[src/rtl/reg_writeback_pkg.sv]
// Shared constants and FSM encoding for the write-back register file.
package reg_writeback_pkg;

  localparam int unsigned DATA_WIDTH  = 16;
  localparam int unsigned REG_COUNT   = 8;
  localparam int unsigned IDX_WIDTH   = 3;
  localparam int unsigned COUNT_WIDTH = 16;

  typedef enum logic {
    IDLE = 1'b0,
    HI   = 1'b1
  } state_t;

endpackage

[src/rtl/reg_writeback_if.sv]
// Write-back request channel from the execute stage (valid/ready handshake).
interface reg_writeback_if
  import reg_writeback_pkg::*;
#(
  parameter int unsigned WIDTH = DATA_WIDTH
);

  logic                 wrValid;
  logic                 wrReady;
  logic [IDX_WIDTH-1:0] wrSelect;
  logic                 wrRSelect;
  logic                 wrDual;
  logic [WIDTH-1:0]     wrData;
  logic [WIDTH-1:0]     wrDataHi;

  modport master (
    output wrValid, wrSelect, wrRSelect, wrDual, wrData, wrDataHi,
    input  wrReady
  );

  modport slave (
    input  wrValid, wrSelect, wrRSelect, wrDual, wrData, wrDataHi,
    output wrReady
  );

endinterface

[src/rtl/reg_writeback_reg_cell.sv]
// Single register with asynchronous active-low reset and write enable.
module reg_cell #(
  parameter int unsigned WIDTH = 16
) (
  input  logic             clock,
  input  logic             resetn,
  input  logic             en,
  input  logic [WIDTH-1:0] d,
  output logic [WIDTH-1:0] q
);

  // Load d when enabled, clear on reset.
  always_ff @(posedge clock or negedge resetn) begin
    if (!resetn) begin
      q <= '0;
    end else if (en) begin
      q <= d;
    end
  end

endmodule

[src/rtl/reg_writeback.sv]
// Register file write-back: owns GPRs reg0..reg7 and regR, serialises dual writes.
module reg_writeback
  import reg_writeback_pkg::*;
#(
  parameter int unsigned WIDTH    = DATA_WIDTH,
  parameter bit          ZERO_REG = 1'b1
) (
  input  logic                   clock,
  input  logic                   resetn,
  reg_writeback_if.slave         wr,
  output logic [WIDTH-1:0]       reg0,
  output logic [WIDTH-1:0]       reg1,
  output logic [WIDTH-1:0]       reg2,
  output logic [WIDTH-1:0]       reg3,
  output logic [WIDTH-1:0]       reg4,
  output logic [WIDTH-1:0]       reg5,
  output logic [WIDTH-1:0]       reg6,
  output logic [WIDTH-1:0]       reg7,
  output logic [WIDTH-1:0]       regR,
  output logic                   busy,
  output logic [COUNT_WIDTH-1:0] commitCount
);

  state_t           state;
  logic [WIDTH-1:0] hold_hi;
  logic             accept;
  logic             gpr_write;
  logic             r_en;
  logic [WIDTH-1:0] r_d;
  logic [WIDTH-1:0] gpr [REG_COUNT];

  // Ready drops combinationally with resetn so nothing is accepted during reset.
  assign wr.wrReady = (state == IDLE) && resetn;
  assign busy       = (state == HI);
  assign accept     = wr.wrValid && wr.wrReady;
  assign gpr_write  = accept && (wr.wrDual || !wr.wrRSelect);

  // regR takes the held high word in HI, otherwise a single regR write.
  assign r_en = (state == HI) || (accept && !wr.wrDual && wr.wrRSelect);
  assign r_d  = (state == HI) ? hold_hi : wr.wrData;

  for (genvar i = 0; i < REG_COUNT; i++) begin : g_gpr
    if (i == 0 && ZERO_REG) begin : g_zero
      assign gpr[i] = '0;
    end else begin : g_cell
      logic en;
      assign en = gpr_write && (wr.wrSelect == IDX_WIDTH'(i));
      reg_cell #(.WIDTH(WIDTH)) u_cell (
        .clock  (clock),
        .resetn (resetn),
        .en     (en),
        .d      (wr.wrData),
        .q      (gpr[i])
      );
    end
  end

  reg_cell #(.WIDTH(WIDTH)) u_reg_r (
    .clock  (clock),
    .resetn (resetn),
    .en     (r_en),
    .d      (r_d),
    .q      (regR)
  );

  assign reg0 = gpr[0];
  assign reg1 = gpr[1];
  assign reg2 = gpr[2];
  assign reg3 = gpr[3];
  assign reg4 = gpr[4];
  assign reg5 = gpr[5];
  assign reg6 = gpr[6];
  assign reg7 = gpr[7];

  // Dual-write sequencing: capture the high word on accept, retire it next cycle.
  always_ff @(posedge clock or negedge resetn) begin
    if (!resetn) begin
      state   <= IDLE;
      hold_hi <= '0;
    end else begin
      case (state)
        IDLE: begin
          if (accept && wr.wrDual) begin
            hold_hi <= wr.wrDataHi;
            state   <= HI;
          end
        end
        HI:      state <= IDLE;
        default: state <= IDLE;
      endcase
    end
  end

  // Count accepted requests; a dual write counts once.
  always_ff @(posedge clock or negedge resetn) begin
    if (!resetn) begin
      commitCount <= '0;
    end else if (accept) begin
      commitCount <= commitCount + 1'b1;
    end
  end

endmodule

[src/flat_wrapper.sv]
// flat-port wrapper written by rule: the top's interface ports become plain ports
module reg_writeback_flat import reg_writeback_pkg::*;
#(
  parameter int unsigned WIDTH    = DATA_WIDTH,
  parameter bit          ZERO_REG = 1'b1
)
  (clock, resetn, reg0, reg1, reg2, reg3, reg4, reg5, reg6, reg7, regR, busy, commitCount, wr_wrValid, wr_wrSelect, wr_wrRSelect, wr_wrDual, wr_wrData, wr_wrDataHi, wr_wrReady);
  reg_writeback_if #(.WIDTH(WIDTH)) wr_i ();
  input  logic clock;
  input  logic resetn;
  output logic [WIDTH-1:0] reg0;
  output logic [WIDTH-1:0] reg1;
  output logic [WIDTH-1:0] reg2;
  output logic [WIDTH-1:0] reg3;
  output logic [WIDTH-1:0] reg4;
  output logic [WIDTH-1:0] reg5;
  output logic [WIDTH-1:0] reg6;
  output logic [WIDTH-1:0] reg7;
  output logic [WIDTH-1:0] regR;
  output logic busy;
  output logic [COUNT_WIDTH-1:0] commitCount;
  input wire logic [$bits(wr_i.wrValid)-1:0] wr_wrValid;
  input wire logic [$bits(wr_i.wrSelect)-1:0] wr_wrSelect;
  input wire logic [$bits(wr_i.wrRSelect)-1:0] wr_wrRSelect;
  input wire logic [$bits(wr_i.wrDual)-1:0] wr_wrDual;
  input wire logic [$bits(wr_i.wrData)-1:0] wr_wrData;
  input wire logic [$bits(wr_i.wrDataHi)-1:0] wr_wrDataHi;
  output wire logic [$bits(wr_i.wrReady)-1:0] wr_wrReady;
  assign wr_i.wrValid = wr_wrValid;
  assign wr_i.wrSelect = wr_wrSelect;
  assign wr_i.wrRSelect = wr_wrRSelect;
  assign wr_i.wrDual = wr_wrDual;
  assign wr_i.wrData = wr_wrData;
  assign wr_i.wrDataHi = wr_wrDataHi;
  assign wr_wrReady = wr_i.wrReady;
  reg_writeback #(.WIDTH(WIDTH), .ZERO_REG(ZERO_REG)) u_core (.clock(clock), .resetn(resetn), .wr(wr_i), .reg0(reg0), .reg1(reg1), .reg2(reg2), .reg3(reg3), .reg4(reg4), .reg5(reg5), .reg6(reg6), .reg7(reg7), .regR(regR), .busy(busy), .commitCount(commitCount));
endmodule
[config.mk]
export PLATFORM = ihp-sg13g2
export DESIGN_NAME = reg_writeback_flat
export DESIGN_NICKNAME = d
export VERILOG_FILES = /design/src/rtl/reg_writeback_pkg.sv /design/src/rtl/reg_writeback_if.sv /design/src/rtl/reg_writeback_reg_cell.sv /design/src/rtl/reg_writeback.sv /design/src/flat_wrapper.sv
export SDC_FILE = /design/constraint.sdc
export NUM_CORES = 1
export LEC_CHECK = 0
export BUFFER_PORTS_ARGS = -buffer_cell sg13g2_buf_1
export CAP_MARGIN = 25
export CORE_MARGIN = 24
export CORE_UTILIZATION = 29
export CTS_CLUSTER_SIZE = 4
export DETAILED_ROUTE_END_ITERATION = 10
export GPL_TIMING_DRIVEN = 0
export MAX_ROUTING_LAYER = Metal4
export SYNTH_ARGS = -nofsm -noshare
export SYNTH_HDL_FRONTEND = slang
export SYNTH_SLANG_ARGS = --single-unit
[constraint.sdc]
create_clock -name clock -period 1.6 [get_ports clock]
set_clock_uncertainty 0.05 [all_clocks]
set_input_delay 0.08 -clock clock [delete_from_list [all_inputs] [get_ports clock]]
set_output_delay 0.08 -clock clock [all_outputs]
set_load 0.05 [all_outputs]
==> results of run 1 <==
[timing repair]
action | 4_1_cts | 5_1_grt
endpoints found under the hold margin | 50 | 0
pin swaps | 0 | 3
endpoints found under the setup margin | 147 | 71
setup buffers | 2 | 1
hold buffers | 23 | 0
resized for setup | 24 | 18
[final cells by class]
type | instances | area [um2] | share of cell area
Inverter | 6 | 32.7 | 0.00207
Clock buffer | 49 | 1500 | 0.0956
Sequential cell | 161 | 7890 | 0.501
Clock inverter | 1 | 5.44 | 0.000346
Tie cell | 16 | 116 | 0.00738
Multi-Input combinational cell | 245 | 3510 | 0.223
Buffer | 57 | 633 | 0.0402
Timing Repair Buffer | 238 | 2050 | 0.130
[flip-flops by register name, summed over array words and instances, names as in the netlist]
register and cells:
u_core.commitCount 16, u_core.hold_hi 16, u_core.u_reg_r.q 16, u_core.busy 1
u_core.g_gpr.g_cell.u_cell.q 112
[power breakdown]
group / internal, uW / switching [uW]
combinational: 725 / 1950
clock: 2960 / 1370
sequential: 6600 / 311
[routing by layer]
layer | vias to the layer above | GRT usage | wire, um
Metal3 | 2 | 0.116 | 15000
Metal1 | 2313 | - | -
Metal4 | 0 | 0 | 20
Metal5 | - | - | 0
Metal2 | 2071 | 0.143 | 15200
[path summary, 6_finish.rpt]
| check | start | to | cells after the start |
|---|---|---|---|
| min in group asynchronous | resetn | u_core.u_reg_r.q[2]$_DFFE_PN0P_ | 2 |
| setup / recovery | u_core.busy$_DFF_PN0_ | u_core.g_gpr[6].g_cell.u_cell.q[8]$_DFFE_PN0P_ | 9 |
| setup reg to reg | u_core.busy$_DFF_PN0_ | u_core.g_gpr[6].g_cell.u_cell.q[8]$_DFFE_PN0P_ | 9 |
| hold / removal | wr_wrData[3] | u_core.g_gpr[1].g_cell.u_cell.q[3]$_DFFE_PN0P_ | 2 |
| hold reg to reg | u_core.u_reg_r.q[10]$_DFFE_PN0P_ | u_core.u_reg_r.q[10]$_DFFE_PN0P_ | 2 |
| max in group asynchronous | resetn | u_core.g_gpr[6].g_cell.u_cell.q[14]$_DFFE_PN0P_ | 5 |
[placed cells by master, fill, tap and decap left out]
cell type | synthesis | final
buf_4 | 4 | 11
nor3_1 | 5 | 1
nor2_1 | 3 | 2
xnor2_1 | 14 | 14
nand3_1 | 5 | 5
nor2b_2 | 0 | 1
nand4_1 | 3 | 3
inv_1 | 6 | 7
dlygate4sd3_1 | 0 | 23
xor2_1 | 2 | 2
and2_1 | 2 | 2
nor2b_1 | 19 | 18
nand2_1 | 23 | 23
tielo | 1 | 16
buf_8 | 8 | 48
a21oi_1 | 17 | 17
buf_1 | 39 | 239
nor4_2 | 1 | 1
and3_1 | 2 | 2
dfrbpq_1 | 161 | 161
or3_2 | 0 | 1
buf_16 | 0 | 16
nand3b_1 | 1 | 1
nor2_2 | 0 | 1
buf_2 | 6 | 7
nor4_1 | 1 | 1
nor3_2 | 0 | 4
and4_1 | 2 | 2
mux2_1 | 128 | 128
o21ai_1 | 16 | 16
[per-stage QoR]
stage               utilization  hold slack [ns]  instances
floorplan                     -            0.127        485
global placement          0.327            0.218        654
global route              0.387          0.00845        773
finish                    0.387           0.0120        773
CTS                       0.384          0.00187        772
detailed placement        0.335            0.223        698
[cell families after synthesis]
logic type             after synthesis  share of synthesized area
XOR/XNOR                            16                     0.0194
AND/OR/NAND/NOR                     68                     0.0513
other                                1                   0.000606
flip-flops                         161                      0.658
multiplexers                       128                      0.194
AO/OA/AOI/OAI                       33                     0.0250
buffers and inverters               63                     0.0515
==> impl_metrics.csv, run 1 <==
group,metric,value,unit
finish,syn2layout_area_growth,31.4,%
global_route,grt_pass1_vias,5082,
place,io_buffers,169,
floorplan,fp-row-count,53,
clock_tree,htree_levels,5,
synthesis,ys_warn_count,1,
route,drc,0,
critical_path,required,1.79,ns
clock_tree,cts.sinks,161,
clock_tree,clk_pin_slew_worst_paths,0.03,ns
worst_hold_path,hp-class,"in -> reg",
floorplan,die-area,0.0631,mm2
timing,tns,0,ns
finish,n_antenna_cell,0,
global_route,grt_pass1_wl,43300,um
synthesis,yosys-top-cells-count,"161 x dfrbpq_1, 128 x mux2_1, 39 x buf_1, 23 x nand2_1, 19 x nor2b_1",
synthesis,synth_top_area_frac,0.658,
synthesis,ys.flop_type,"dfrbpq_1",
synthesis,synth-seq-cells,161,
synthesis,synth.most_common_cell,"dfrbpq_1",
floorplan,fp.dieW,251,um
critical_path,slowest_stage,"or3_2",
synthesis,syn_inst,470,
floorplan,core_area,0.0407,mm2
critical_path,crit_chain,"buf_8, nand3b_1, buf_4, or3_2, nor3_2, buf_4, buf_8, buf_4, mux2_1",
critical_path,critical_path_class,"reg -> reg",
power_and_ir_drop,p_leak,1.68,uW
route,route.vias.total,4386,
timing,setup_ws,0.101,ns
clock_tree,cts-root-buf,"buf_8",
critical_path,r2r_slack,0.10,ns
critical_path,cp_num_buf_inv,5,
synthesis,synth_cell_types,25,
place,dp_worst_setup_slack,-1.16,ns
critical_path,endpoint_kind,"flip-flop",
critical_path,crit_top_cell,"buf_4",
clock_tree,clock_latency,0.37,ns
floorplan,io_pins,202,
synthesis,synth_area_leader_cell,"dfrbpq_1",
finish,n_fill_cell,2435,
route,drt_iter0_markers,164,
timing,clock.fmax,0.667,GHz
timing,drv_fanout,1,
power_and_ir_drop,p_per_area,885,mW/mm2
timing,fin_crit_sh,0.937,
timing,min_period,1.50,ns
global_route,antenna_found_initial,0,
floorplan,initial_utilization,0.295,
critical_path,crit_fanout,8,
finish,nets,814,
place,dp_hpwl,23900,um
global_route,grt_use_total,0.0886,
finish,drive_above_1_share,0.116,
place,placed_cell_area,0.0136,mm2
timing,tightestPinTransition,0.273,ns
timing,rsz0062_at_grt,"no",
finish,final_cell_area,0.0157,mm2
place,gp_congestion,0.696,
floorplan,nWellTaps,0,
route,ant_nets,0,
power_and_ir_drop,power,13900,uW
synthesis,synthTopCellsByArea,"dfrbpq_1 66%, mux2_1 19%, buf_1 2.4%, xnor2_1 1.7%, buf_8 1.6%",
global_route,grt_overflow_total,0,
timing,maxSlewHeadroom,0.891,
route,wl_per_cell,39.2,um
global_route,grt_max_degree,17,
synthesis,syn_avg_cell_area,25.5,um2
route,wl,30300,um
critical_path,slowest_delay,0.24,ns
synthesis,ys_seq_area_frac,0.658,
power_and_ir_drop,peakVddDrop,0.00973,V
clock_tree,cts_inserted_buffers,49,
timing,maxSlewViolCount,0,
timing,hold_viol,0,
floorplan,die_h,251,um
critical_path,worst_setup_path_start_kind,"flip-flop",
route,drt-pass1-iter-count,4,
critical_path,cp_top_family,"buffers and inverters",
critical_path,cp.arrival,1.69,ns
timing,setup_viol,0,
run,maxCapViolations,0,
status,violations,"fanout limit",
synthesis,synth.cell_area,0.0120,mm2
status,status,"complete, but fails checks",
route,via_per_inst,5.67,
clock_tree,clockBufferDepth,3,
clock_tree,cts_tree,"done",
(Power assumes the default switching activity.)
==> run 2, diff against run 1 <==
- CTS_BUF_LIST: unset -> sg13g2_buf_16
==> run 2 against run 1 <==
  * The run still ends with fanout limit unresolved
  * Final area is 3.9% higher
  * Core utilization up 1.5 points
  * Setup slack lost 0.0046 ns
  * Sequential power about the same
  * Critical path type is now in -> reg
  * First-iteration DRC count increased by 0.61%
  * Critical path depth rose by 3
  * Final cell count down 0.78%
  * Wire length is essentially flat
==> impl_metrics.csv, run 2 (synthesis results as in run 1) <==
group,metric,value,unit
global_route,grt_pass1_wl,43400,um
route,via_per_inst,5.68,
floorplan,die_h,251,um
critical_path,endpoint_kind,"flip-flop",
timing,tightestPinTransition,0.267,ns
route,ant_nets,0,
timing,setup_viol,0,
finish,syn2layout_area_growth,36.5,%
floorplan,fp.dieW,251,um
place,io_buffers,169,
clock_tree,htree_levels,5,
critical_path,cp_top_family,"buffers and inverters",
global_route,grt_pass1_vias,5060,
finish,regMostFlops,"u_core.g_gpr.g_cell.u_cell.q",
status,status,"complete, but fails checks",
timing,hold_viol,0,
critical_path,crit_chain,"buf_4, buf_8, buf_4, buf_4, nand3b_1, buf_4, or3_2, nor3_2, buf_4, buf_8, buf_4, mux2_1",
critical_path,cp.arrival,1.61,ns
global_route,grt_use_total,0.0888,
finish,final_common_cell,"buf_1",
power_and_ir_drop,peakVddDrop,0.0103,V
global_route,antenna_found_initial,0,
route,drt-pass1-iter-count,4,
timing,maxSlewHeadroom,0.894,
critical_path,r2r-start,"u_core.busy$_DFF_PN0_",
finish,largest_reg_flops,112,
critical_path,cp_num_buf_inv,8,
critical_path,critPathCapture,"u_core.g_gpr[2].g_cell.u_cell.q[9]$_DFFE_PN0P_",
place,dp_hpwl,23900,um
status,violations,"fanout limit",
timing,min_period,1.50,ns
finish,final_cell_area,0.0164,mm2
clock_tree,cts_inserted_buffers,49,
floorplan,initial_utilization,0.295,
critical_path,r2r_slack,0.1,ns
finish,nets,808,
timing,whs,0.0738,ns
worst_hold_path,hp-class,"in -> async",
timing,tns,0,ns
critical_path,required,1.71,ns
clock_tree,clock_latency,0.28,ns
clock_tree,clk_pin_slew_worst_paths,0.02,ns
power_and_ir_drop,p_leak,1.67,uW
clock_tree,cts-root-buf,"buf_16",
timing,fin_crit_sh,0.940,
critical_path,slowest_delay,0.25,ns
finish,n_antenna_cell,0,
run,maxCapViolations,0,
clock_tree,clockBufferDepth,3,
power_and_ir_drop,power,15700,uW
global_route,grt_max_degree,17,
floorplan,die-area,0.0631,mm2
route,wl,30300,um
timing,rsz0062_at_grt,"no",
route,route.vias.total,4360,
finish,drive_above_1_share,0.117,
place,gp_congestion,0.696,
timing,maxSlewViolCount,0,
critical_path,crit_top_cell,"buf_4",
route,wl_per_cell,39.4,um
finish,n_fill_cell,2385,
power_and_ir_drop,p_per_area,957,mW/mm2
timing,drv_fanout,1,
critical_path,worst_setup_path_start_kind,"input pin",
floorplan,io_pins,202,
route,drt_iter0_markers,165,
finish,final_util,0.402,
finish,final_cell_mix,"240 x buf_1, 161 x dfrbpq_1, 128 x mux2_1",
critical_path,slowest_stage,"or3_2",
timing,clock.fmax,0.665,GHz
floorplan,nWellTaps,0,
critical_path,critical_path_class,"in -> reg",
critical_path,critPathLaunch,"resetn",
critical_path,rr_endpoint,"u_core.g_gpr[2].g_cell.u_cell.q[9]$_DFFE_PN0P_",
clock_tree,cts.sinks,161,
route,drc,0,
critical_path,crit_fanout,8,
critical_path,r2r_cells,9,
place,placed_cell_area,0.0136,mm2
global_route,grt_overflow_total,0,
floorplan,core_area,0.0407,mm2
clock_tree,cts_tree,"done",
floorplan,fp-row-count,53,
critical_path,cp.depth,12,
## run 2: cell types whose count changed in the layout (fill, tap and decap cells not counted), sizes merged
cell         previous run  this run
buf                   321       322
dlygate4sd3            23        16
## run 2: area by class of cell
type / count / area, um2 / area share
flip-flops and latches: 161 / 7890 / 0.482
multi-input cells: 245 / 3510 / 0.214
clock buffers: 49 / 2220 / 0.136
repair buffers: 232 / 1950 / 0.119
plain buffers: 57 / 633 / 0.0387
tie cells: 16 / 116 / 0.00710
inverters: 6 / 32.7 / 0.00200
clock inverters: 1 / 5.44 / 0.000333
## run 2: timing repair
action | in CTS | in global routing
pin swaps | 0 | 3
hold endpoints to repair | 16 | 0
setup buffers | 3 | 1
hold buffers | 16 | 0
gates resized for setup | 27 | 16
setup endpoints to repair | 155 | 81
## run 2: metal layers
layer   wire length (um)  track usage
Metal2             15000        0.143
Metal3             15100        0.116
Metal4               174            0
Metal5                 0            -
## run 2: how the worst min path moves through the flow
stage / start / end / slack, ns / depth (start not counted)
after global routing: wr_wrData[11] / u_core.g_gpr[2].g_cell.u_cell.q[11]$_DFFE_PN0P_ / 0.05 / 2
after CTS: wr_wrData[11] / u_core.g_gpr[7].g_cell.u_cell.q[11]$_DFFE_PN0P_ / 0.03 / 2
after detailed placement: wr_wrDataHi[3] / u_core.hold_hi[3]$_DFFE_PN0P_ / 0.22 / 2
final: resetn / u_core.u_reg_r.q[2]$_DFFE_PN0P_ / 0.07 / 2
after global placement: u_core.commitCount[15]$_DFFE_PN0P_ / u_core.commitCount[15]$_DFFE_PN0P_ / 0.22 / 1
after floorplan: resetn / u_core.busy$_DFF_PN0_ / 0.13 / 0
## run 2: stage by stage
step | std cells | setup slack, ns
2_1_floorplan | 485 | 0.162
3_3_place_gp | 654 | -3.46
3_5_place_dp | 698 | -1.16
4_1_cts | 766 | -0.0000178
5_1_grt | 767 | 0.00250
6_report | 767 | 0.0966
## run 2: power breakdown
part,switching [uW],internal (uW)
logic,1950,717
registers,310,6610
clock network,1630,4430
==> run 3, diff against run 2 <==
- CORE_ASPECT_RATIO: unset -> 0.9
- SLEW_MARGIN: unset -> 20
- SYNTH_HIERARCHICAL: unset -> 1
==> run 3 against run 2 <==
  * The run still ends with fanout limit unresolved
  * Combinational power up 5%
  * Non-clock buffer count down 11
  * Sequential power up 0.7%
  * Fmax down 1.5%
  * Hold slack worse by 0.0072 ns
  * Final cell count down 5.5%
  * Critical path depth down 2
  * Register-to-register slack worse by 0.02 ns
  * Die area up 3.2%
  * Total power up 1.1%
  * Sequential share of layout area down 1.3 points
  * Largest power group unchanged
==> impl_metrics.csv, run 3 <==
group,metric,value,unit
place,gp_congestion,0.731,
clock_tree,clk_pin_slew_worst_paths,0.02,ns
clock_tree,clock_latency,0.28,ns
finish,largest_reg_flops,112,
route,wl_per_cell,40.2,um
power_and_ir_drop,peakVddDrop,0.00831,V
synthesis,ys.flop_type,"dfrbpq_1",
status,violations,"fanout limit",
global_route,grt_util_metal3,0.113,
worst_hold_path,hp-class,"in -> reg",
power_and_ir_drop,p_leak,1.75,uW
floorplan,fp-row-count,51,
critical_path,slowest_delay,0.19,ns
global_route,grt_max_degree,17,
global_route,grt_pass1_vias,4895,
power_and_ir_drop,intPower,11900,uW
critical_path,crit_chain,"buf_16, nand3b_1, buf_4, nor2_2, nand2_2, nor3_2, buf_16, buf_16, buf_4, mux2_1",
clock_tree,cts-root-buf,"buf_16",
route,ant_nets,0,
timing,tightestPinTransition,0.368,ns
synthesis,yosys-top-cells-count,"161 x dfrbpq_1, 112 x mux2_1, 48 x mux2_2, 17 x buf_1, 17 x buf_16",
critical_path,required,1.71,ns
timing,drv_fanout,1,
synthesis,synth.cell_area,0.0124,mm2
synthesis,syn_inst,418,
clock_tree,cts_tree,"done",
critical_path,slowest_stage,"dfrbpq_2",
timing,clock.fmax,0.655,GHz
synthesis,ys_seq_area_frac,0.634,
critical_path,r2r-start,"u_core/busy$_DFF_PN0_",
synthesis,synth-seq-cells,161,
place,io_buffers,185,
power_and_ir_drop,power.switching,3910,uW
global_route,antenna_found_initial,0,
run,maxCapViolations,0,
finish,regMostFlops,"u_core/g_gpr.g_cell.u_cell/q",
clock_tree,cts.sinks,161,
critical_path,endpoint_kind,"flip-flop",
finish,final_common_cell,"buf_1",
synthesis,synth_cell_types,25,
synthesis,ys_warn_count,12,
finish,drive_above_1_share,0.197,
route,wl,29200,um
floorplan,die_h,245,um
critical_path,cp.arrival,1.64,ns
global_route,grt_busiest_layer,"Metal2",
power_and_ir_drop,p_seq_frac,0.441,
critical_path,critPathLaunch,"u_core/busy$_DFF_PN0_",
power_and_ir_drop,power_frac_comb,0.177,
global_route,grtUsagemetal2,0.124,
global_route,grt_pass1_wl,41400,um
finish,final_cell_mix,"229 x buf_1, 160 x dfrbpq_1, 112 x mux2_1",
finish,multi_input_area,0.00365,mm2
critical_path,crit_fanout,8,
critical_path,crit_top_cell,"buf_16",
place,placed_cell_area,0.0142,mm2
global_route,grt_util_metal4,0,
synthesis,synth_top_area_frac,0.634,
floorplan,initial_utilization,0.296,
timing,tns,0,ns
floorplan,die-area,0.0651,mm2
clock_tree,clockBufferDepth,3,
timing,setup_viol,0,
timing,maxSlewViolCount,0,
critical_path,worst_setup_path_start_kind,"flip-flop",
floorplan,io_pins,202,
power_and_ir_drop,clkPwrFrac,0.382,
critical_path,critical_path_class,"reg -> reg",
synthesis,synthTopCellsByArea,"dfrbpq_1 63%, mux2_1 16%, mux2_2 7.7%, buf_16 6.2%, xnor2_1 1.4%",
timing,maxSlewHeadroom,0.853,
global_route,grt_overflow_total,0,
finish,regArea,0.00789,mm2
route,route.vias.total,4184,
finish,nets,766,
floorplan,core_area,0.0420,mm2
finish,n_fill_cell,2412,
route,drc,0,
floorplan,fp.dieW,266,um
timing,hold_viol,0,
worst_hold_path,min-delay-start,"wr_wrData[12]",
timing,rsz0062_at_grt,"no",
synthesis,synth_area_leader_cell,"dfrbpq_1",
timing,min_period,1.53,ns
synthesis,syn_avg_cell_area,29.8,um2
status,status,"complete, but fails checks",
clock_tree,htree_levels,5,
finish,final_cell_area,0.0168,mm2
route,via_per_inst,5.77,
route,drt-pass1-iter-count,4,
global_route,grt_use_total,0.0817,
synthesis,synth.most_common_cell,"dfrbpq_1",
finish,syn2layout_area_growth,35.2,%
floorplan,nWellTaps,0,
clock_tree,cts_inserted_buffers,49,
power_and_ir_drop,p_sw_frac,0.247,
finish,n_antenna_cell,0,
power_and_ir_drop,power,15800,uW
power_and_ir_drop,p_per_area,940,mW/mm2
timing,fin_crit_sh,0.954,
place,dp_hpwl,22700,um
timing,whs,0.0666,ns
route,drt_iter0_markers,155,
[run 3: final cells by class]
cell class | instances | area share
Buffer | 36 | 0.0546
Clock buffer | 49 | 0.132
Clock inverter | 1 | 0.000324
Inverter | 6 | 0.00194
Multi-Input combinational cell | 214 | 0.217
Sequential cell | 161 | 0.469
Tie cell | 16 | 0.00690
Timing Repair Buffer | 242 | 0.119
[run 3: stage by stage]
step           cells   util  setup WS (ns)
5_1_grt          725  0.400        0.00161
6_report         725  0.400         0.0732
3_3_place_gp     618  0.331          -3.53
4_1_cts          724  0.399        0.00137
2_1_floorplan    433      -         0.0611
3_5_place_dp     658  0.338         -0.840
[run 3: repair_timing]
action,4_1_cts,5_1_grt
setup endpoints to repair,129,56
resized for setup,27,9
gates cloned,0,0
hold buffers,16,0
setup buffers,0,1
pin swaps,5,5
hold endpoints to repair,16,0
[run 3: worst max-delay path: cells and delay by family (launching register included)]
| kind | cells | cell delay [ns] |
|---|---|---|
| buf+inv | 5 | 0.51 |
| mux | 1 | 0.18 |
| simple gates | 4 | 0.47 |
| flops | 1 | 0.19 |
[run 3: power by group through the flow]
stage,registers (uW),clock network [uW],logic [uW]
after detailed placement,6990,0,2810
after global routing,7040,6300,2950
after CTS,6970,6110,2840
after global placement,7060,0,2770
after floorplan,8280,0,665
final,6970,6050,2800
[run 3: cells by family after synthesis]
| family | share of synthesized area |
|---|---|
| XOR/XNOR | 0.0187 |
| buffers and inverters | 0.0764 |
| flip-flops | 0.634 |
| multiplexers | 0.240 |
| other | 0.000583 |
| AND/OR/NAND/NOR | 0.0305 |
[run 3: path summary, 6_finish.rpt]
| kind | slack [ns] | to | cells past startpoint |
|---|---|---|---|
| worst min-delay path | 0.07 | u_core/g_gpr[1].g_cell.u_cell/q[12]$_DFFE_PN0P_ | 2 |
| min in group asynchronous | 0.08 | u_core/hold_hi[13]$_DFFE_PN0P_ | 2 |
| worst max-delay path | 0.07 | u_core/g_gpr[6].g_cell.u_cell/q[14]$_DFFE_PN0P_ | 10 |
| max in group asynchronous | 0.61 | u_core/g_gpr[2].g_cell.u_cell/q[2]$_DFFE_PN0P_ | 5 |
| worst min register to register | 0.22 | u_core/commitCount[15]$_DFFE_PN0P_ | 1 |
| worst max register to register | 0.07 | u_core/g_gpr[6].g_cell.u_cell/q[14]$_DFFE_PN0P_ | 10 |
[run 3: layer usage]
layer	vias to the layer above	routed length, um
Metal5	-	0
Metal3	14	15400
Metal2	1984	13700
Metal1	2186	-
Metal4	0	93
